`src/rtl/dff_arb_pkg.sv`:
```
// Shared types and default parameters for the dff write arbiter.
//   state_t      : sequencer states (IDLE / WRITE / VERIFY)
//   DEF_NUM_REQ  : default number of requesters
//   DEF_WIDTH    : default dff data width
//   DEF_CNT_W    : default width of the saturating statistics counters
package dff_arb_pkg;

  typedef enum logic [1:0] {
    IDLE   = 2'd0,
    WRITE  = 2'd1,
    VERIFY = 2'd2
  } state_t;

  localparam int DEF_NUM_REQ = 4;
  localparam int DEF_WIDTH   = 4;
  localparam int DEF_CNT_W   = 8;

endpackage

```
`src/rtl/rr_pick.sv`:
```
// Combinational round-robin selector.
// Ports:
//   i_req    : request vector
//   i_last   : index of the previous winner; search starts at i_last+1
//   o_winner : first set request bit searching upward with wrap
//   o_valid  : at least one request is set (o_winner meaningful)
module rr_pick
  import dff_arb_pkg::*;
#(
  parameter int NUM_REQ = DEF_NUM_REQ,
  parameter int IDX_W   = $clog2(NUM_REQ)
) (
  input  logic [NUM_REQ-1:0] i_req,
  input  logic [IDX_W-1:0]   i_last,
  output logic [IDX_W-1:0]   o_winner,
  output logic               o_valid
);

  logic             w_found;
  logic [IDX_W-1:0] w_idx;

  // Walk the candidates in priority order; the first hit wins.
  always_comb begin
    o_winner = '0;
    w_found  = 1'b0;
    w_idx    = '0;
    for (int k = 1; k <= NUM_REQ; k++) begin
      w_idx = IDX_W'((int'(i_last) + k) % NUM_REQ);
      if (!w_found && i_req[w_idx]) begin
        w_found  = 1'b1;
        o_winner = w_idx;
      end
    end
  end

  assign o_valid = |i_req;

endmodule

```
`src/rtl/dff_wr_arbiter.sv`:
```
// Round-robin write arbiter and write/read-back sequencer for a shared dff.
// Ports:
//   clk, reset : system clock (rising edge), async active-high reset
//   req        : per-requester level request, held until done
//   wdata      : packed write data, requester i at [i*WIDTH +: WIDTH]
//   gnt        : one-hot grant, high during WRITE and VERIFY
//   done       : high for the VERIFY cycle of each transaction
//   err        : read-back mismatch, meaningful only with done
//   d_out      : drives dff d; changes only at a grant edge
//   q_in       : dff q
//   busy       : sequencer not idle
//   wr_cnt     : completed transactions, saturating
//   err_cnt    : transactions with err, saturating
//
// state  | meaning
// IDLE   | waiting for any request; winner latched on the edge leaving
// WRITE  | dff captures d_out at the end of this cycle
// VERIFY | q_in compared with d_out; done/err valid; counters update
module dff_wr_arbiter
  import dff_arb_pkg::*;
#(
  parameter int NUM_REQ = DEF_NUM_REQ,
  parameter int WIDTH   = DEF_WIDTH,
  parameter int CNT_W   = DEF_CNT_W
) (
  input  logic                     clk,
  input  logic                     reset,
  input  logic [NUM_REQ-1:0]       req,
  input  logic [NUM_REQ*WIDTH-1:0] wdata,
  output logic [NUM_REQ-1:0]       gnt,
  output logic                     done,
  output logic                     err,
  output logic [WIDTH-1:0]         d_out,
  input  logic [WIDTH-1:0]         q_in,
  output logic                     busy,
  output logic [CNT_W-1:0]         wr_cnt,
  output logic [CNT_W-1:0]         err_cnt
);

  localparam int IDX_W = $clog2(NUM_REQ);

  state_t             r_state;
  state_t             w_state_nxt;
  logic [NUM_REQ-1:0] r_gnt;
  logic [IDX_W-1:0]   r_last;
  logic [IDX_W-1:0]   r_win;
  logic [WIDTH-1:0]   r_d_out;
  logic [CNT_W-1:0]   r_wr_cnt;
  logic [CNT_W-1:0]   r_err_cnt;
  logic [IDX_W-1:0]   w_winner;
  logic               w_valid;
  logic               w_done;
  logic               w_err;
  logic               w_busy;

  rr_pick #(
    .NUM_REQ (NUM_REQ),
    .IDX_W   (IDX_W)
  ) u_pick (
    .i_req    (req),
    .i_last   (r_last),
    .o_winner (w_winner),
    .o_valid  (w_valid)
  );

  always_ff @(posedge clk or posedge reset) begin
    if (reset) r_state <= IDLE;
    else       r_state <= w_state_nxt;
  end

  always_comb begin
    w_state_nxt = r_state;
    w_done      = 1'b0;
    w_err       = 1'b0;
    w_busy      = (r_state != IDLE);
    case (r_state)
      IDLE:    if (w_valid) w_state_nxt = WRITE;
      WRITE:   w_state_nxt = VERIFY;
      VERIFY: begin
        w_done      = 1'b1;
        w_err       = (q_in != r_d_out);
        w_state_nxt = IDLE;
      end
      default: w_state_nxt = IDLE;
    endcase
  end

  // Hold register, grant and statistics. d_out is only reloaded on a grant
  // so the dff keeps its contents between transactions.
  always_ff @(posedge clk or posedge reset) begin
    if (reset) begin
      r_gnt     <= '0;
      r_win     <= '0;
      r_last    <= IDX_W'(NUM_REQ - 1);
      r_d_out   <= '0;
      r_wr_cnt  <= '0;
      r_err_cnt <= '0;
    end else begin
      case (r_state)
        IDLE: begin
          if (w_valid) begin
            r_gnt   <= NUM_REQ'(1) << w_winner;
            r_win   <= w_winner;
            r_d_out <= wdata[w_winner*WIDTH +: WIDTH];
          end
        end
        VERIFY: begin
          r_last <= r_win;
          r_gnt  <= '0;
          if (r_wr_cnt != '1) r_wr_cnt <= r_wr_cnt + CNT_W'(1);
          if (w_err && (r_err_cnt != '1)) r_err_cnt <= r_err_cnt + CNT_W'(1);
        end
        default: ;
      endcase
    end
  end

  assign gnt     = r_gnt;
  assign done    = w_done;
  assign err     = w_err;
  assign d_out   = r_d_out;
  assign busy    = w_busy;
  assign wr_cnt  = r_wr_cnt;
  assign err_cnt = r_err_cnt;

endmodule

```
`config.mk`:
```
export PLATFORM = asap7
export DESIGN_NAME = dff_wr_arbiter
export DESIGN_NICKNAME = d
export VERILOG_FILES = /design/src/rtl/dff_arb_pkg.sv /design/src/rtl/rr_pick.sv /design/src/rtl/dff_wr_arbiter.sv
export SDC_FILE = /design/constraint.sdc
export NUM_CORES = 1
export LEC_CHECK = 0
export CORE_UTILIZATION = 30
export CORNER = BC
export CTS_CLUSTER_DIAMETER = 40
export DETAILED_ROUTE_END_ITERATION = 12
export DONT_BUFFER_PORTS = 1
export PLACE_DENSITY = 0.55
export SLEW_MARGIN = 20
export SYNTH_ARGS = -nofsm -noshare
export SYNTH_HDL_FRONTEND = slang
export SYNTH_HIERARCHICAL = 1
export SYNTH_MINIMUM_KEEP_SIZE = 0
export SYNTH_SLANG_ARGS = --single-unit
```
`constraint.sdc`:
```
# times in ps, capacitances in fF
create_clock -name clk -period 680 [get_ports clk]
set_clock_uncertainty 20 [all_clocks]
set_input_delay 34 -clock clk [delete_from_list [all_inputs] [get_ports clk]]
set_output_delay 34 -clock clk [all_outputs]
set_load 0.5 [all_outputs]
```
Yosys cells after proc, flatten, opt, wreduce, memory -nomap -nowiden
Index checks and enable logic that the tools add are counted.

Register bits after elaboration: 30. Logic and storage cells: 61. Input bits: 26. Output and inout port bits: 27.

Eq/ne operators: 6. Magnitude comparators: 4. Reductions and logical operators: 15. Shift operators: 2. Add/subtract/negate cells: 6. Mux-type cells: 21.

Operators by type and width (number): $add A8 B1 Y8 const B (2); $ne A8 B8 Y1 const B (2); $shiftx A16 B5 Y4 (1); $lt A2 B3 Y1 const B (4); $mux W2 (5); $mux W1 (9); $bmux W1 S2 (4); $pmux W4 S2 (1); $reduce_and A2 Y1 (4); $add A2 B1 Y2 const B (2); $add A2 B2 Y2 const B (2); $logic_and A1 B1 Y1 (4); $mux W4 (1); $ne A4 B4 Y1 (1); $pmux W2 S2 (1); $reduce_bool A2 Y1 (2); $reduce_or A4 Y1 (1); $shl A1 B2 Y4 const A (1); $logic_not A1 Y1 (3); $eq A2 B1 Y1 const B (1); $eq A2 B2 Y1 const B (1); $logic_not A2 Y1 (1); $ne A2 B1 Y1 const B (1).

Depth between registers and ports, before layout
Gate-level depths: netlist (run 1).

Depth in word-level cells: 16. Mapped depth: 10. Depth with buffers taken out: 9.

Hierarchy
Netlist (run 1), hierarchy kept.

By module, submodules not included: dff_wr_arbiter (instances 1, cells an instance 178, area an instance 24.903 um2, seq. area each 11.372 um2); rr_pick (instances 1, cells an instance 16, area an instance 1.298 um2, seq. area each 0.000 um2).

Least setup slack after synthesis (run 1)
No wires, ideal clock.

Path kind: register to register. From: register r_last[1]. To: register r_d_out[0], in the netlist d_out[0]. Data required time: 644.7 ps. Period minus slack after synthesis: 248.3 ps. Buffers on the path: 1. Path slack: 431.7 ps. Cell stages (with the launch flop): 11. Data arrival time: 213.0 ps. Setup time: 15.3 ps. Cell sequence: DFFASRHQNx1 > INVx1 > INVx1 > OR3x1 > OA211x2 > AOI21x1 > BUFx2 > NAND2x1 > OA211x2 > OR3x1 > OAI21x1.

Longest elaborated chain between the ends: 14. Elaborated cells between the ends (all ways): 26. Classes of those cells: add/sub (4); shift (1); mux (15); reduce/logical (6).

Ends and longest elaborated chain: start, declared (line dff_wr_arbiter.sv:45) `logic [IDX_W-1:0] r_last;`; start signal, assigned (line dff_wr_arbiter.sv:94) `r_last <= IDX_W'(NUM_REQ - 1);`; start signal, assigned (line dff_wr_arbiter.sv:108) `r_last <= r_win;`; $add A2 B1 Y2 (line rr_pick.sv:28) `w_idx = IDX_W'((int'(i_last) + k) % NUM_REQ);`; $bmux W1 S2 (line rr_pick.sv:29) `if (!w_found && i_req[w_idx]) begin`; $mux W1 (not written as such) (line rr_pick.sv:29); $mux W1 (line rr_pick.sv:29); $logic_not A1 Y1 (line rr_pick.sv:29); $logic_and A1 B1 Y1 (line rr_pick.sv:29); $mux W1 (line rr_pick.sv:29); $logic_not A1 Y1 (line rr_pick.sv:29); $logic_and A1 B1 Y1 (line rr_pick.sv:29); $mux W1 (line rr_pick.sv:29); $logic_not A1 Y1 (line rr_pick.sv:29); $logic_and A1 B1 Y1 (line rr_pick.sv:29); $mux W2 (*) (line rr_pick.sv:29); net w_winner[1] (line dff_wr_arbiter.sv:50) `logic [IDX_W-1:0] w_winner;`; $shiftx A16 B5 Y4 (*) (line dff_wr_arbiter.sv:104) `r_d_out <= wdata[w_winner*WIDTH +: WIDTH];`; end signal, assigned (line dff_wr_arbiter.sv:104); end, declared (line dff_wr_arbiter.sv:47) `logic [WIDTH-1:0] r_d_out;`.

Mark *: on every way through the listed nets, which the timed path passes. The rest lies on a longest branch. The select of a mux whose other input is x is not followed. A chain may end at the register's enable or synchronous reset.

Final worst setup path (run 1)
Ends and elaborated chain as after synthesis.

==> results of run 1 <==
## metrics by stage
stage / total power [W] / hold slack (ps) / cell area, um^2 / instances / util (%)
5_1_grt: 0.000371 / 0.285 / 30.3 / 304 / 35.6
3_3_place_gp: 0.000300 / 18.7 / 28.6 / 285 / 33.6
6_report: 0.000355 / 1.24 / 30.3 / 304 / 35.6
2_1_floorplan: 0.000297 / 17.2 / 27.5 / 223 / -
4_1_cts: 0.000359 / 0.104 / 30.1 / 301 / 35.3
3_5_place_dp: 0.000301 / 19.4 / 28.6 / 285 / 33.6
## power groups by stage
stage | Combinational, W | Clock (W) | Sequential (W)
detailed placement | 0.000157 | 0 | 0.000144
floorplan | 0.000162 | 0 | 0.000135
global placement | 0.000156 | 0 | 0.000144
finish | 0.000161 | 0.0000526 | 0.000141
CTS | 0.000162 | 0.0000541 | 0.000142
global route | 0.000171 | 0.0000559 | 0.000145
## worst paths after layout
kind                                            start                     to  slack [ps]  depth (start not counted)
worst min register to register     gnt[2]$_DFFE_PP0P_     gnt[2]$_DFFE_PP0P_          20                          1
worst min-delay path                         wdata[1]   d_out[1]$_DFFE_PP0P_           1                          4
worst max-delay path            r_last[1]$_DFFE_PP1P_   d_out[0]$_DFFE_PP0P_         384                         11
min in group asynchronous                       reset  wr_cnt[2]$_DFFE_PP0P_          13                          1
max in group asynchronous                       reset  r_last[1]$_DFFE_PP1P_         563                          1
worst max register to register  r_last[1]$_DFFE_PP1P_   d_out[0]$_DFFE_PP0P_         384                         11
## synthesized netlist by cell type, drive strengths merged
cell / count / share of area, %
DFFASRHQN: 30 / 43
OA211: 10 / 4.5
AOI21: 7 / 3.1
INV: 48 / 8.7
AND2: 6 / 2.2
BUF: 6 / 3.2
OA21: 9 / 3.5
OAI22: 4 / 2.2
AO32: 2 / 0.89
NOR2: 6 / 2.0
OR3: 11 / 3.7
OR4: 9 / 3.6
XNOR2: 9 / 5.7
NAND2: 19 / 6.6
TIEHI: 1 / 0.17
AND3: 2 / 0.72
OAI21: 6 / 2.7
AO21: 4 / 1.3
OR2: 2 / 0.67
AND4: 3 / 1.2
## worst max-delay path, cell delays in order (launching register included)
cell                     delay [ps]
DFFASRHQNx1_ASAP7_75t_R          41
INVx1_ASAP7_75t_R                17
INVx1_ASAP7_75t_R                13
OR3x1_ASAP7_75t_R                21
OA211x2_ASAP7_75t_R              28
AOI21x1_ASAP7_75t_R              51
NAND2x1_ASAP7_75t_R               9
OA211x2_ASAP7_75t_R              28
BUFx2_ASAP7_75t_R                14
OR3x1_ASAP7_75t_R                19
BUFx2_ASAP7_75t_R                15
OAI21x1_ASAP7_75t_R               5
## state kept, by name, summed over array words and instances (netlist names)
| register | count |
|---|---|
| r_state | 2 |
| wr_cnt | 8 |
| d_out | 4 |
| err_cnt | 8 |
| r_win | 2 |
| gnt | 4 |
| r_last | 2 |
## routing by layer
metal,routed length (um),vias up
M1,-,669
M2,187,949
M3,227,74
M4,50,25
M5,28,0
M6,0,0
M7,0,-
## kinds of logic (layout without fill, tap and decap cells)
logic type	Yosys count	in the layout	synth area share [%]
simple gates	58	58	20.6
buf+inv	54	67	11.9
compound gates	42	42	18.2
flops	30	30	43.4
xor+xnor	9	9	5.73
other cells	1	30	0.167
## final cells by class
class                      instances  area share, %
multi-input combinational        109           38.5
sequential                        30           37.5
inverter                          48           7.50
tap                               68           6.54
tie                               30           4.33
clock buffer                       8           2.93
timing repair buffer              11           2.65
## repair_timing
action,in CTS,in global routing
endpoints found under the hold margin,4,2
hold buffers,8,3
gates resized for setup,0,0
==> impl.org, run 1 <==
** Placed design
- In this run the tool buffered the top-level ports with 0 buffer cells.
- After legalization and detailed placement, the total HPWL measured between 300 and 400 um.
- Post-Place Setup Slack :: roughly 400 ps
- The congestion estimate from routability-driven global placement came to roughly 0.54.

** Finish
- Register cell area after layout :: 11.4 um^2
- 0 antenna diodes ended up in the layout.
- Area overhead of the layout relative to synthesis :: 15.7%
- In the final layout, the share of cells above drive strength 1 is between 20% and 30%.
- Most frequent cells in the layout :: INVx1_ASAP7_75t_R, DFFASRHQNx1_ASAP7_75t_R, TIEHIx1_ASAP7_75t_R
- In the final layout, the multi-input gates occupy roughly 12 um^2.
- Fill count :: 444
- Most common library cell in the layout ignoring fill and taps :: INVx1_ASAP7_75t_R
- The final layout contains 261 nets.

** Floorplanning
- Initial Utilization :: ~31%
- Die outline area :: between 100 and 150 um^2
- Die height :: approximately 11 um
- Site row count :: 34
- In this run the horizontal extent of the chip is 11.3 um.
- Core Footprint :: 85.3 um^2
- During I/O placement, the number of pins put on the boundary was 53.

** Power
- Lkg Pwr :: 14.0 nW
- Net Sw Frac :: slightly below 40%
- Power per cell area :: 11700 nW/um^2
- The clock network is responsible for 14.8% of the overall power.
- Portion of total power attributed to sequential cells :: about 40%
- Internal power consumption :: approximately 0.00021 W
- P_sw :: about 0.00014 W
- Part of the total power dissipated in combinational logic :: between 40% and 50%
- VDD IR max :: about 1700 uV

** Route
- Antenna-violating nets left :: 0
- Overall via count from detail_route :: about 1700
- Number of DRC violations after detailed routing :: 0
- Before antenna repair, the detailed router went through 2 iterations.
- The routed design has 494 um of wire.
- Via-to-Cell Ratio :: ~5.6
- Number of violations reported at the end of detailed-routing iteration 0 :: 45
- After detailed routing, the average wire length per cell comes to roughly 1.6 um.

** Synthesis
- Area of the mapped netlist :: between 20 and 30 um^2
- Synth unique cells :: 30
- Total of flip-flops plus latches after synthesis :: 30
- Average instance area after synthesis :: around 0.14 um^2
- Sequential share of the synthesized area :: between 40% and 50%
- Post-synthesis instance total :: around 190
- Yosys Warn Count :: 33

** Timing
- Based on the critical path, the design can be clocked at up to about 3.4 GHz.
- Of the available clock period, the critical path in the final layout requires 43.6%.
- Number of pins exceeding their max-slew limit in the final report :: 0
- Count of final setup violators :: 0
- Min Tclk post-route :: slightly below 300 ps
- Setup TNS :: 0 ps
- Pin slew with the least headroom to its limit :: a little under 200 ps
- Worst Setup Slack, final :: roughly 380 ps
- Number of hold violations in the final report :: 0
- RSZ-0062 raised after global routing :: no
- Max-Slew Margin vs Limit :: about two fifths

** GRT
- Global routing finished with a remaining overflow of 0.
- M3 Track Usage GR :: 9.50%
- M4 Resource Use GR :: under 10%
- Wire length of the first global-routing pass :: about 790 um
- Global routing consumed, on the M2 layer, between 9 and 10% of the routing resources.
- Maximum number of pins on one net before global-route repair :: 31
- Busiest metal layer after global routing :: M2
- Global routing used 4.96% of the available tracks.
- Vias in the first global route :: about 1700

** Clock network
- Number of buffers added by the clock tree synthesis step :: 5
- Buffers added to address setup during post-CTS repair amount to 0.
- Maximum count of clock buffers along a single path :: 2
- Clock-pin slew on the worst setup and hold paths :: between 20 and 25 ps
- The root buffer cell chosen for the clock tree is BUFx2_ASAP7_75t_R.
- TritonCTS clock tree :: done
- CTS sink count :: 30
- At the later pin of the worst-skew pair, clock insertion delay measures about 37 ps.
- The H-tree generated during clock tree synthesis spans 2 levels.

** Critical path
- Data arrival time at the worst-slack endpoint :: 302 ps
- By startpoint and endpoint, the worst setup path is classified as reg2reg.
- Worst Setup Start Kind :: flip-flop
- Worst endpoint required time :: a little under 700 ps
- Worst setup EP type :: flip-flop
- Along the worst path, the maximum fanout reaches 21.

** Worst hold path
- Worst min path class :: in2reg

** Status
- Status :: complete, no violations

** Run
- Across the run, the number of max-cap violations was 0.
Note: power is estimated with default switching activity, not from simulation.
==> run 2: changes to the inputs <==
Clock period 680 ps to 300 ps, I/O delays scaled along.
==> run 2 against run 1 <==
  * Via count increased by 9.8%
  * Sequential share of layout area decreased by 2.1 points
  * Clock-buffer cell count decreased by 2
  * Critical endpoint is now d_out[2]$_DFFE_PP0P_
  * Largest power group unchanged
==> impl.org, run 2 (same netlist as run 1, synthesis figures left out) <==
** Status
- The flow ran to the end, and the final reports show no timing, DRC or antenna violations.

** Route
- Via-to-Cell Ratio :: approximately 5.7
- For this block, the initial DRC count from the detailed router was 50.
- After detailed routing, the number of remaining DRC violations is 0.
- The final route contains around 1900 vias.
- In this run the remaining antenna-violating nets after routing total 0.
- After detailed routing, the average wire length per cell comes to around 1.6 um.
- Detailed-route wire length :: around 530 um
- The pre-antenna-repair detailed-routing pass consisted of 2 iterations.

** Clock network
- H-tree lvl count :: 2
- Clock-pin slew on the worst setup and hold paths :: 20 ps
- Postcts setup bufs :: 0
- Maximum count of clock buffers along a single path :: 2
- The clock reaches the later pin of the worst-skew pair after 36 ps.
- CTS Root Cell :: BUFx2_ASAP7_75t_R
- Number of buffers added by the clock tree synthesis step :: 5
- The clock net in this run drives a total of 30 sinks.
- TritonCTS clock tree :: done

** Placed design
- Cell area after placement :: 28.9 um^2
- Before CTS, the worst setup slack after placement is between 40 and 50 ps.
- Port Buffers :: 0
- At the end of routability-driven placement, the weighted congestion stood at ~0.55.
- The HPWL after detailed placement is around 380 um.

** Timing
- Setup TNS :: 0 ps
- Min Tclk post-route :: ~290 ps
- For this run, the top clock speed supported by timing is 3.40 GHz.
- Count of final setup violators :: 0
- Max-Slew Margin vs Limit :: between 80% and 90%
- At the pin with the least slew margin, the transition time is 55.7 ps.
- The final critical path takes up between 90% and 100% of the cycle.
- Number of pins exceeding their max-slew limit in the final report :: 0
- The number of failing hold endpoints at the final stage came to 0.
- RSZ-0062 raised after global routing :: no
- Setup slack closes at around 5.8 ps.

** Critical path
- In this run the worst setup path terminates at d_out[2]$_DFFE_PP0P_.
- Maximum fanout along the worst path :: 21
- The cell family contributing the most delay on the critical path is buffers and inverters.
- Critical path startpoint :: r_last[1]$_DFFE_PP1P_
- Worst endpoint required time :: around 300 ps
- The number of buffers and inverters on the critical path is 6.
- By instance count, the cell type seen most on the critical path is BUFx2_ASAP7_75t_R.
- Worst Setup Start Kind :: flip-flop
- Count of cell instances traversed by the critical path :: 13
- Data arrival time at the worst-slack endpoint :: roughly 300 ps
- Reg-to-reg critical path endpoint :: d_out[2]$_DFFE_PP0P_
- Flop-to-flop setup slack :: between 5 and 6 ps
- The number of cells on the worst reg-to-reg path is 13.
- The worst setup path is captured at a flip-flop.
- Category of the most critical setup path :: reg2reg
- Max stage delay cell, worst path :: DFFASRHQNx1_ASAP7_75t_R
- In this run the critical register-to-register path is launched from r_last[1]$_DFFE_PP1P_.
- The signal on the critical path passes through INVx1, INVx1, OR3x1, OA211x2, AOI21x1, BUFx4f, NAND2x1, BUFx2, OA211x2, BUFx2, OR3x1, BUFx2, OAI21x1.
- In this design, the stage delay of the slowest critical-path cell is about 41 ps.

** Finish
- Cells with a size suffix above 1 make up between 30% and 40% of the layout.
- With fillers left out, the area of the finished cells amounts to ~32 um^2.
- Finished Core Util :: approximately 38%
- The layout has between 400 and 500 filler cells.
- Leaving out fill and tap cells, the most frequent cell in the layout is INVx1_ASAP7_75t_R.
- At the end of the flow, the number of nets in the layout was roughly 290.
- 0 antenna diodes ended up in the layout.
- Compared with the post-synthesis result, the final layout area differs by 22.4%.
- Most frequent cells in the layout :: INVx1_ASAP7_75t_R, BUFx2_ASAP7_75t_R, DFFASRHQNx1_ASAP7_75t_R, TIEHIx1_ASAP7_75t_R, NAND2x1_ASAP7_75t_R

** Floorplanning
- Die outline area :: approximately 130 um^2
- Once the floorplan was initialized, standard cells occupied 30.7% of the core.
- Core Footprint :: about 85 um^2
- Top Ports :: 53
- Die Wd :: roughly 11 um
- In this run the core area contains 34 standard-cell rows.
- Die height :: 11.3 um

** Power
- VDD IR max :: 3630 uV
- Lkg Pwr :: 15.3 nW
- Power per cell area :: around 25000 nW/um^2
- Summing internal, switching and leakage power gives roughly 0.0008 W.

** Worst hold path
- Worst min path class :: in2reg
- The worst hold path begins at wdata[0].

** GRT
- Summed over all layers, the global routing overflow is 0.
- The first global-routing pass estimated roughly 840 um of wire.
- Entering global routing, the biggest net connects 22 pins.
- Overall global routing resource usage :: between 5 and 6%
- Vias in the first global route :: between 1500 and 2000

** Run
- Across the run, the number of max-cap violations was 0.
==> run 2: cell types whose count changed in the layout (fill, tap and decap cells not counted) <==
cell,previous run,this run
BUFx2_ASAP7_75t_R,16,41
BUFx3_ASAP7_75t_R,0,2
BUFx4f_ASAP7_75t_R,0,1
BUFx8_ASAP7_75t_R,3,1
==> run 2: power breakdown <==
part	internal, W	switching, W
Clock	0.0000374	0.0000485
Sequential	0.000240	0.0000721
Combinational	0.000209	0.000205
==> run 2: metal layers <==
layer / vias up / track usage, % / wire, um
M1: 723 / - / -
M2: 1034 / 10.9 / 200
M3: 103 / 10.5 / 245
M4: 26 / 2.92 / 52
M5: 0 / 1.80 / 27
M6: 0 / 0 / 0
M7: - / 0 / 0
==> run 2: what timing repair did <==
action                                  in CTS  in global routing
endpoints found under the setup margin       0                  2
gates resized for setup                      0                  1
hold endpoints to repair                    28                  1
hold buffers                                35                  1
==> run 2: worst min path at each step <==
stage | end | cells past startpoint
6_report | d_out[0]$_DFFE_PP0P_ | 6
5_1_grt | d_out[2]$_DFFE_PP0P_ | 6
4_1_cts | d_out[0]$_DFFE_PP0P_ | 6
3_5_place_dp | gnt[2]$_DFFE_PP0P_ | 1
3_3_place_gp | gnt[2]$_DFFE_PP0P_ | 1
2_1_floorplan | gnt[2]$_DFFE_PP0P_ | 1
==> run 2: layout make-up <==
type / instances / area (um^2) / area share, %
Multi-Input combinational cell: 109 / 11.7 / 36.4
Tap cell: 68 / 1.98 / 6.18
Sequential cell: 30 / 11.4 / 35.5
Timing Repair Buffer: 39 / 2.92 / 9.09
Tie cell: 30 / 1.31 / 4.09
Clock buffer: 6 / 0.539 / 1.68
Inverter: 48 / 2.27 / 7.09
==> run 2: worst reg2reg max path, stage delays in order, from the launching register on <==
cell and delay [ps]:
DFFASRHQNx1_ASAP7_75t_R 41, INVx1_ASAP7_75t_R 17, INVx1_ASAP7_75t_R 14, OR3x1_ASAP7_75t_R 22, OA211x2_ASAP7_75t_R 28, AOI21x1_ASAP7_75t_R 11
BUFx4f_ASAP7_75t_R 23, NAND2x1_ASAP7_75t_R 14, BUFx2_ASAP7_75t_R 14, OA211x2_ASAP7_75t_R 24, BUFx2_ASAP7_75t_R 14, OR3x1_ASAP7_75t_R 19
BUFx2_ASAP7_75t_R 15, OAI21x1_ASAP7_75t_R 5
==> run 2: through the flow <==
stage          hold slack (ps)  instances
2_1_floorplan             17.2        223
3_3_place_gp              18.7        288
3_5_place_dp              18.7        288
4_1_cts                   1.56        329
5_1_grt                   2.69        330
6_report                  3.12        330
==> run 3: changes to the inputs <==
Settings changed: CORE_MARGIN from default to 1.5.
==> run 3 against run 2 <==
  * Sequential cell count unchanged
  * Final cell count is the same
  * Via count is 0.64% lower
  * Critical path depth unchanged
  * Maximum frequency up 1.3%
  * Critical path type unchanged
  * Largest cell class unchanged
  * Highest routed layer unchanged
==> impl.org, run 3 (same netlist as run 1, synthesis figures left out) <==
** Clock network
- In this run, CTS created clock tree buffers numbering 5.
- Postcts setup bufs :: 0
- Clock-pin slew on the worst setup and hold paths :: about 22 ps
- TritonCTS built the clock tree.
- CTS sink count :: 30
- CTS Root Cell :: BUFx2_ASAP7_75t_R
- The H-tree was split into 2 levels.
- Clock latency on the worst-skew pair, taken at its later pin, is between 30 and 40 ps.
- Counting along the longest clock path gives a buffer depth of 2.

** Critical path
- Reg-to-reg critical path endpoint :: d_out[2]$_DFFE_PP0P_
- For the worst setup path, the data required time is about 300 ps.
- Among all stages on the critical path, the largest delay is contributed by DFFASRHQNx1_ASAP7_75t_R.
- On the critical path the largest part of the delay comes from buffers and inverters.
- Walking the worst path, the cells encountered are INVx2, INVx1, OR3x1, OA211x2, AOI21x1, BUFx4f, NAND2x1, BUFx2, OA211x2, BUFx2, OR3x1, BUFx2, OAI21x1.
- Buffers & Inverters on Critical Path :: 6
- The critical path starts at r_last[1]$_DFFE_PP1P_.
- Along the worst path, the maximum fanout reaches 21.
- Flop-to-flop setup slack :: about 9.6 ps
- Worst setup EP type :: flip-flop
- Data arrives at the worst endpoint at just under 300 ps.
- Reg-to-Reg Start :: r_last[1]$_DFFE_PP1P_
- The critical path is of the reg2reg type.
- For this run, the slowest stage of the critical path takes approximately 45 ps.
- Most common cell on crit path :: BUFx2_ASAP7_75t_R
- Register-to-Register Path Depth :: 13
- Worst Setup Start Kind :: flip-flop

** Route
- Routed wire length per instance :: about 1.6 um
- Via-to-Cell Ratio :: around 5.7
- Number of DRC violations after detailed routing :: 0
- For this block, the routed nets add up to between 500 and 600 um of wire.
- Antenna-violating nets left :: 0
- In this run, the number of DRC markers left after iteration 0 of detailed routing was 37.
- Pre-antenna DRT Iters :: 4
- The detailed router placed approximately 1900 vias in this run.

** GRT
- For this run, global-route usage on M4 was measured as approximately 2.5%.
- M3 Track Usage GR :: under 10%
- Vias in the first global route :: roughly 1800
- GR Overflow Total :: 0
- Entering global routing, the biggest net connects 22 pins.
- Global routing consumed, on the M2 layer, 8.78% of the routing resources.
- Busiest metal layer after global routing :: M2
- Overall global routing resource usage :: 4.49%
- The first global-routing pass estimated 868 um of wire.

** Power
- Clock share of power :: between 10% and 20%
- For this design the ratio of total power to cell area is 26000 nW/um^2.
- P_sw :: 0.000330 W
- Across the VDD grid, the largest voltage drop is about 3500 uV.
- Of the total power, the share spent switching nets is between 30% and 40%.
- Internal power consumption :: 0.000510 W
- Part of the total power dissipated in combinational logic :: 47.8%
- Total power consumption of the routed design :: between 0.0008 and 0.0009 W
- Lkg Pwr :: between 15 and 20 nW
- Portion of total power attributed to sequential cells :: a little under two fifths

** Timing
- RSZ-0062 raised after global routing :: no
- For the pin with the worst max-slew slack, the measured transition is around 84 ps.
- Derived from the worst setup path, the maximum achievable clock frequency is between 3 and 4 GHz.
- Post-route fraction of the period consumed by the critical path :: a little under 100%
- Final Hold Slack :: approximately 0.35 ps
- For the final routed database, the setup TNS stands at 0 ps.
- The number of slew-limit violations in the final report was 0.
- Measured against its own limit, the worst slew margin works out to between 70% and 80%.
- Setup violations remaining at the end of the flow were counted as 0.
- Min Tclk post-route :: 290 ps
- The number of failing hold endpoints at the final stage is 0.

** Finish
- Area overhead of the layout relative to synthesis :: 23.0%
- Measured on the finished design, the core utilization comes to a little under two fifths.
- The number of antenna diodes in the final layout is 0.
- Number of nets in the layout :: roughly 290
- Most frequent cells in the layout :: INVx1_ASAP7_75t_R, BUFx2_ASAP7_75t_R, DFFASRHQNx1_ASAP7_75t_R, TIEHIx1_ASAP7_75t_R, NAND2x1_ASAP7_75t_R
- Fraction of layout instances using a drive strength above 1 :: 32.4%
- Leaving out fill and tap cells, the most frequent cell in the layout is INVx1_ASAP7_75t_R.

** Floorplanning
- Die Wd :: approximately 12 um
- The die covers 152 um^2.
- Core Footprint :: between 80 and 90 um^2
- Die height :: 12.3 um
- Initial Utilization :: between 30% and 40%
- The floorplan has 34 rows.
- Top Ports :: 53

** Placed design
- At the end of routability-driven placement, the weighted congestion stood at around 0.53.
- Port Buffers :: 0
- The HPWL after detailed placement is slightly above 400 um.

** Worst hold path
- Worst min path class :: in2async

** Run
- Across the run, the number of max-cap violations was 0.

** Status
- The flow ran to the end, and the final reports show no timing, DRC or antenna violations.
## run 3: worst max-delay path by stage
stage	endpoint	slack [ps]	cells past startpoint
floorplan	d_out[0]$_DFFE_PP0P_	52	10
global placement	d_out[3]$_DFFE_PP0P_	49	10
detailed placement	d_out[3]$_DFFE_PP0P_	47	10
CTS	d_out[3]$_DFFE_PP0P_	7	13
global route	d_out[1]$_DFFE_PP0P_	0.3	13
finish	d_out[2]$_DFFE_PP0P_	10	13
## run 3: area by class of cell
| type | instances | area, um^2 |
|---|---|---|
| repair buffers | 37 | 2.76 |
| multi-input cells | 109 | 11.7 |
| tie cells | 30 | 1.31 |
| inverters | 48 | 2.29 |
| well taps | 68 | 1.98 |
| fillers | 452 | 53.0 |
| flip-flops and latches | 30 | 11.4 |
| clock buffers | 8 | 0.846 |
## run 3: per-layer routing
| layer | up-vias | wire [um] |
|---|---|---|
| M1 | 720 | - |
| M2 | 1034 | 201 |
| M3 | 89 | 243 |
| M4 | 31 | 58 |
| M5 | 0 | 35 |
| M6 | 0 | 0 |
| M7 | - | 0 |
## run 3: metrics by stage
step                      area, um^2  setup WS (ps)  std cells
after floorplan                 27.5           51.7        223
after global placement          28.8           48.7        287
after detailed placement        28.8           46.8        287
after CTS                       32.2           6.67        330
after global routing            32.2          0.287        330
final                           32.2           9.56        330
## run 3: what timing repair did
| item | in CTS | in global routing |
|---|---|---|
| setup endpoints to repair | 0 | 4 |
| hold buffers | 35 | 0 |
| gates resized for setup | 0 | 2 |
| endpoints found under the hold margin | 24 | 0 |
## run 3: power groups by stage
| stage | registers [W] | clock network (W) | logic (W) |
|---|---|---|---|
| floorplan | 0.000307 | 0 | 0.000368 |
| global placement | 0.000327 | 0 | 0.000358 |
| detailed placement | 0.000327 | 0 | 0.000360 |
| CTS | 0.000322 | 0.000120 | 0.000404 |
| global route | 0.000329 | 0.000124 | 0.000427 |
| finish | 0.000322 | 0.000117 | 0.000401 |
## run 3: worst register-to-register path, stage by stage (launching register included)
cell and delay, ps:
DFFASRHQNx1_ASAP7_75t_R 45, INVx2_ASAP7_75t_R 13, INVx1_ASAP7_75t_R 11, OR3x1_ASAP7_75t_R 21, OA211x2_ASAP7_75t_R 28, AOI21x1_ASAP7_75t_R 11, BUFx4f_ASAP7_75t_R 23, NAND2x1_ASAP7_75t_R 14
BUFx2_ASAP7_75t_R 14, OA211x2_ASAP7_75t_R 24, BUFx2_ASAP7_75t_R 14, OR3x1_ASAP7_75t_R 19, BUFx2_ASAP7_75t_R 14, OAI21x1_ASAP7_75t_R 5
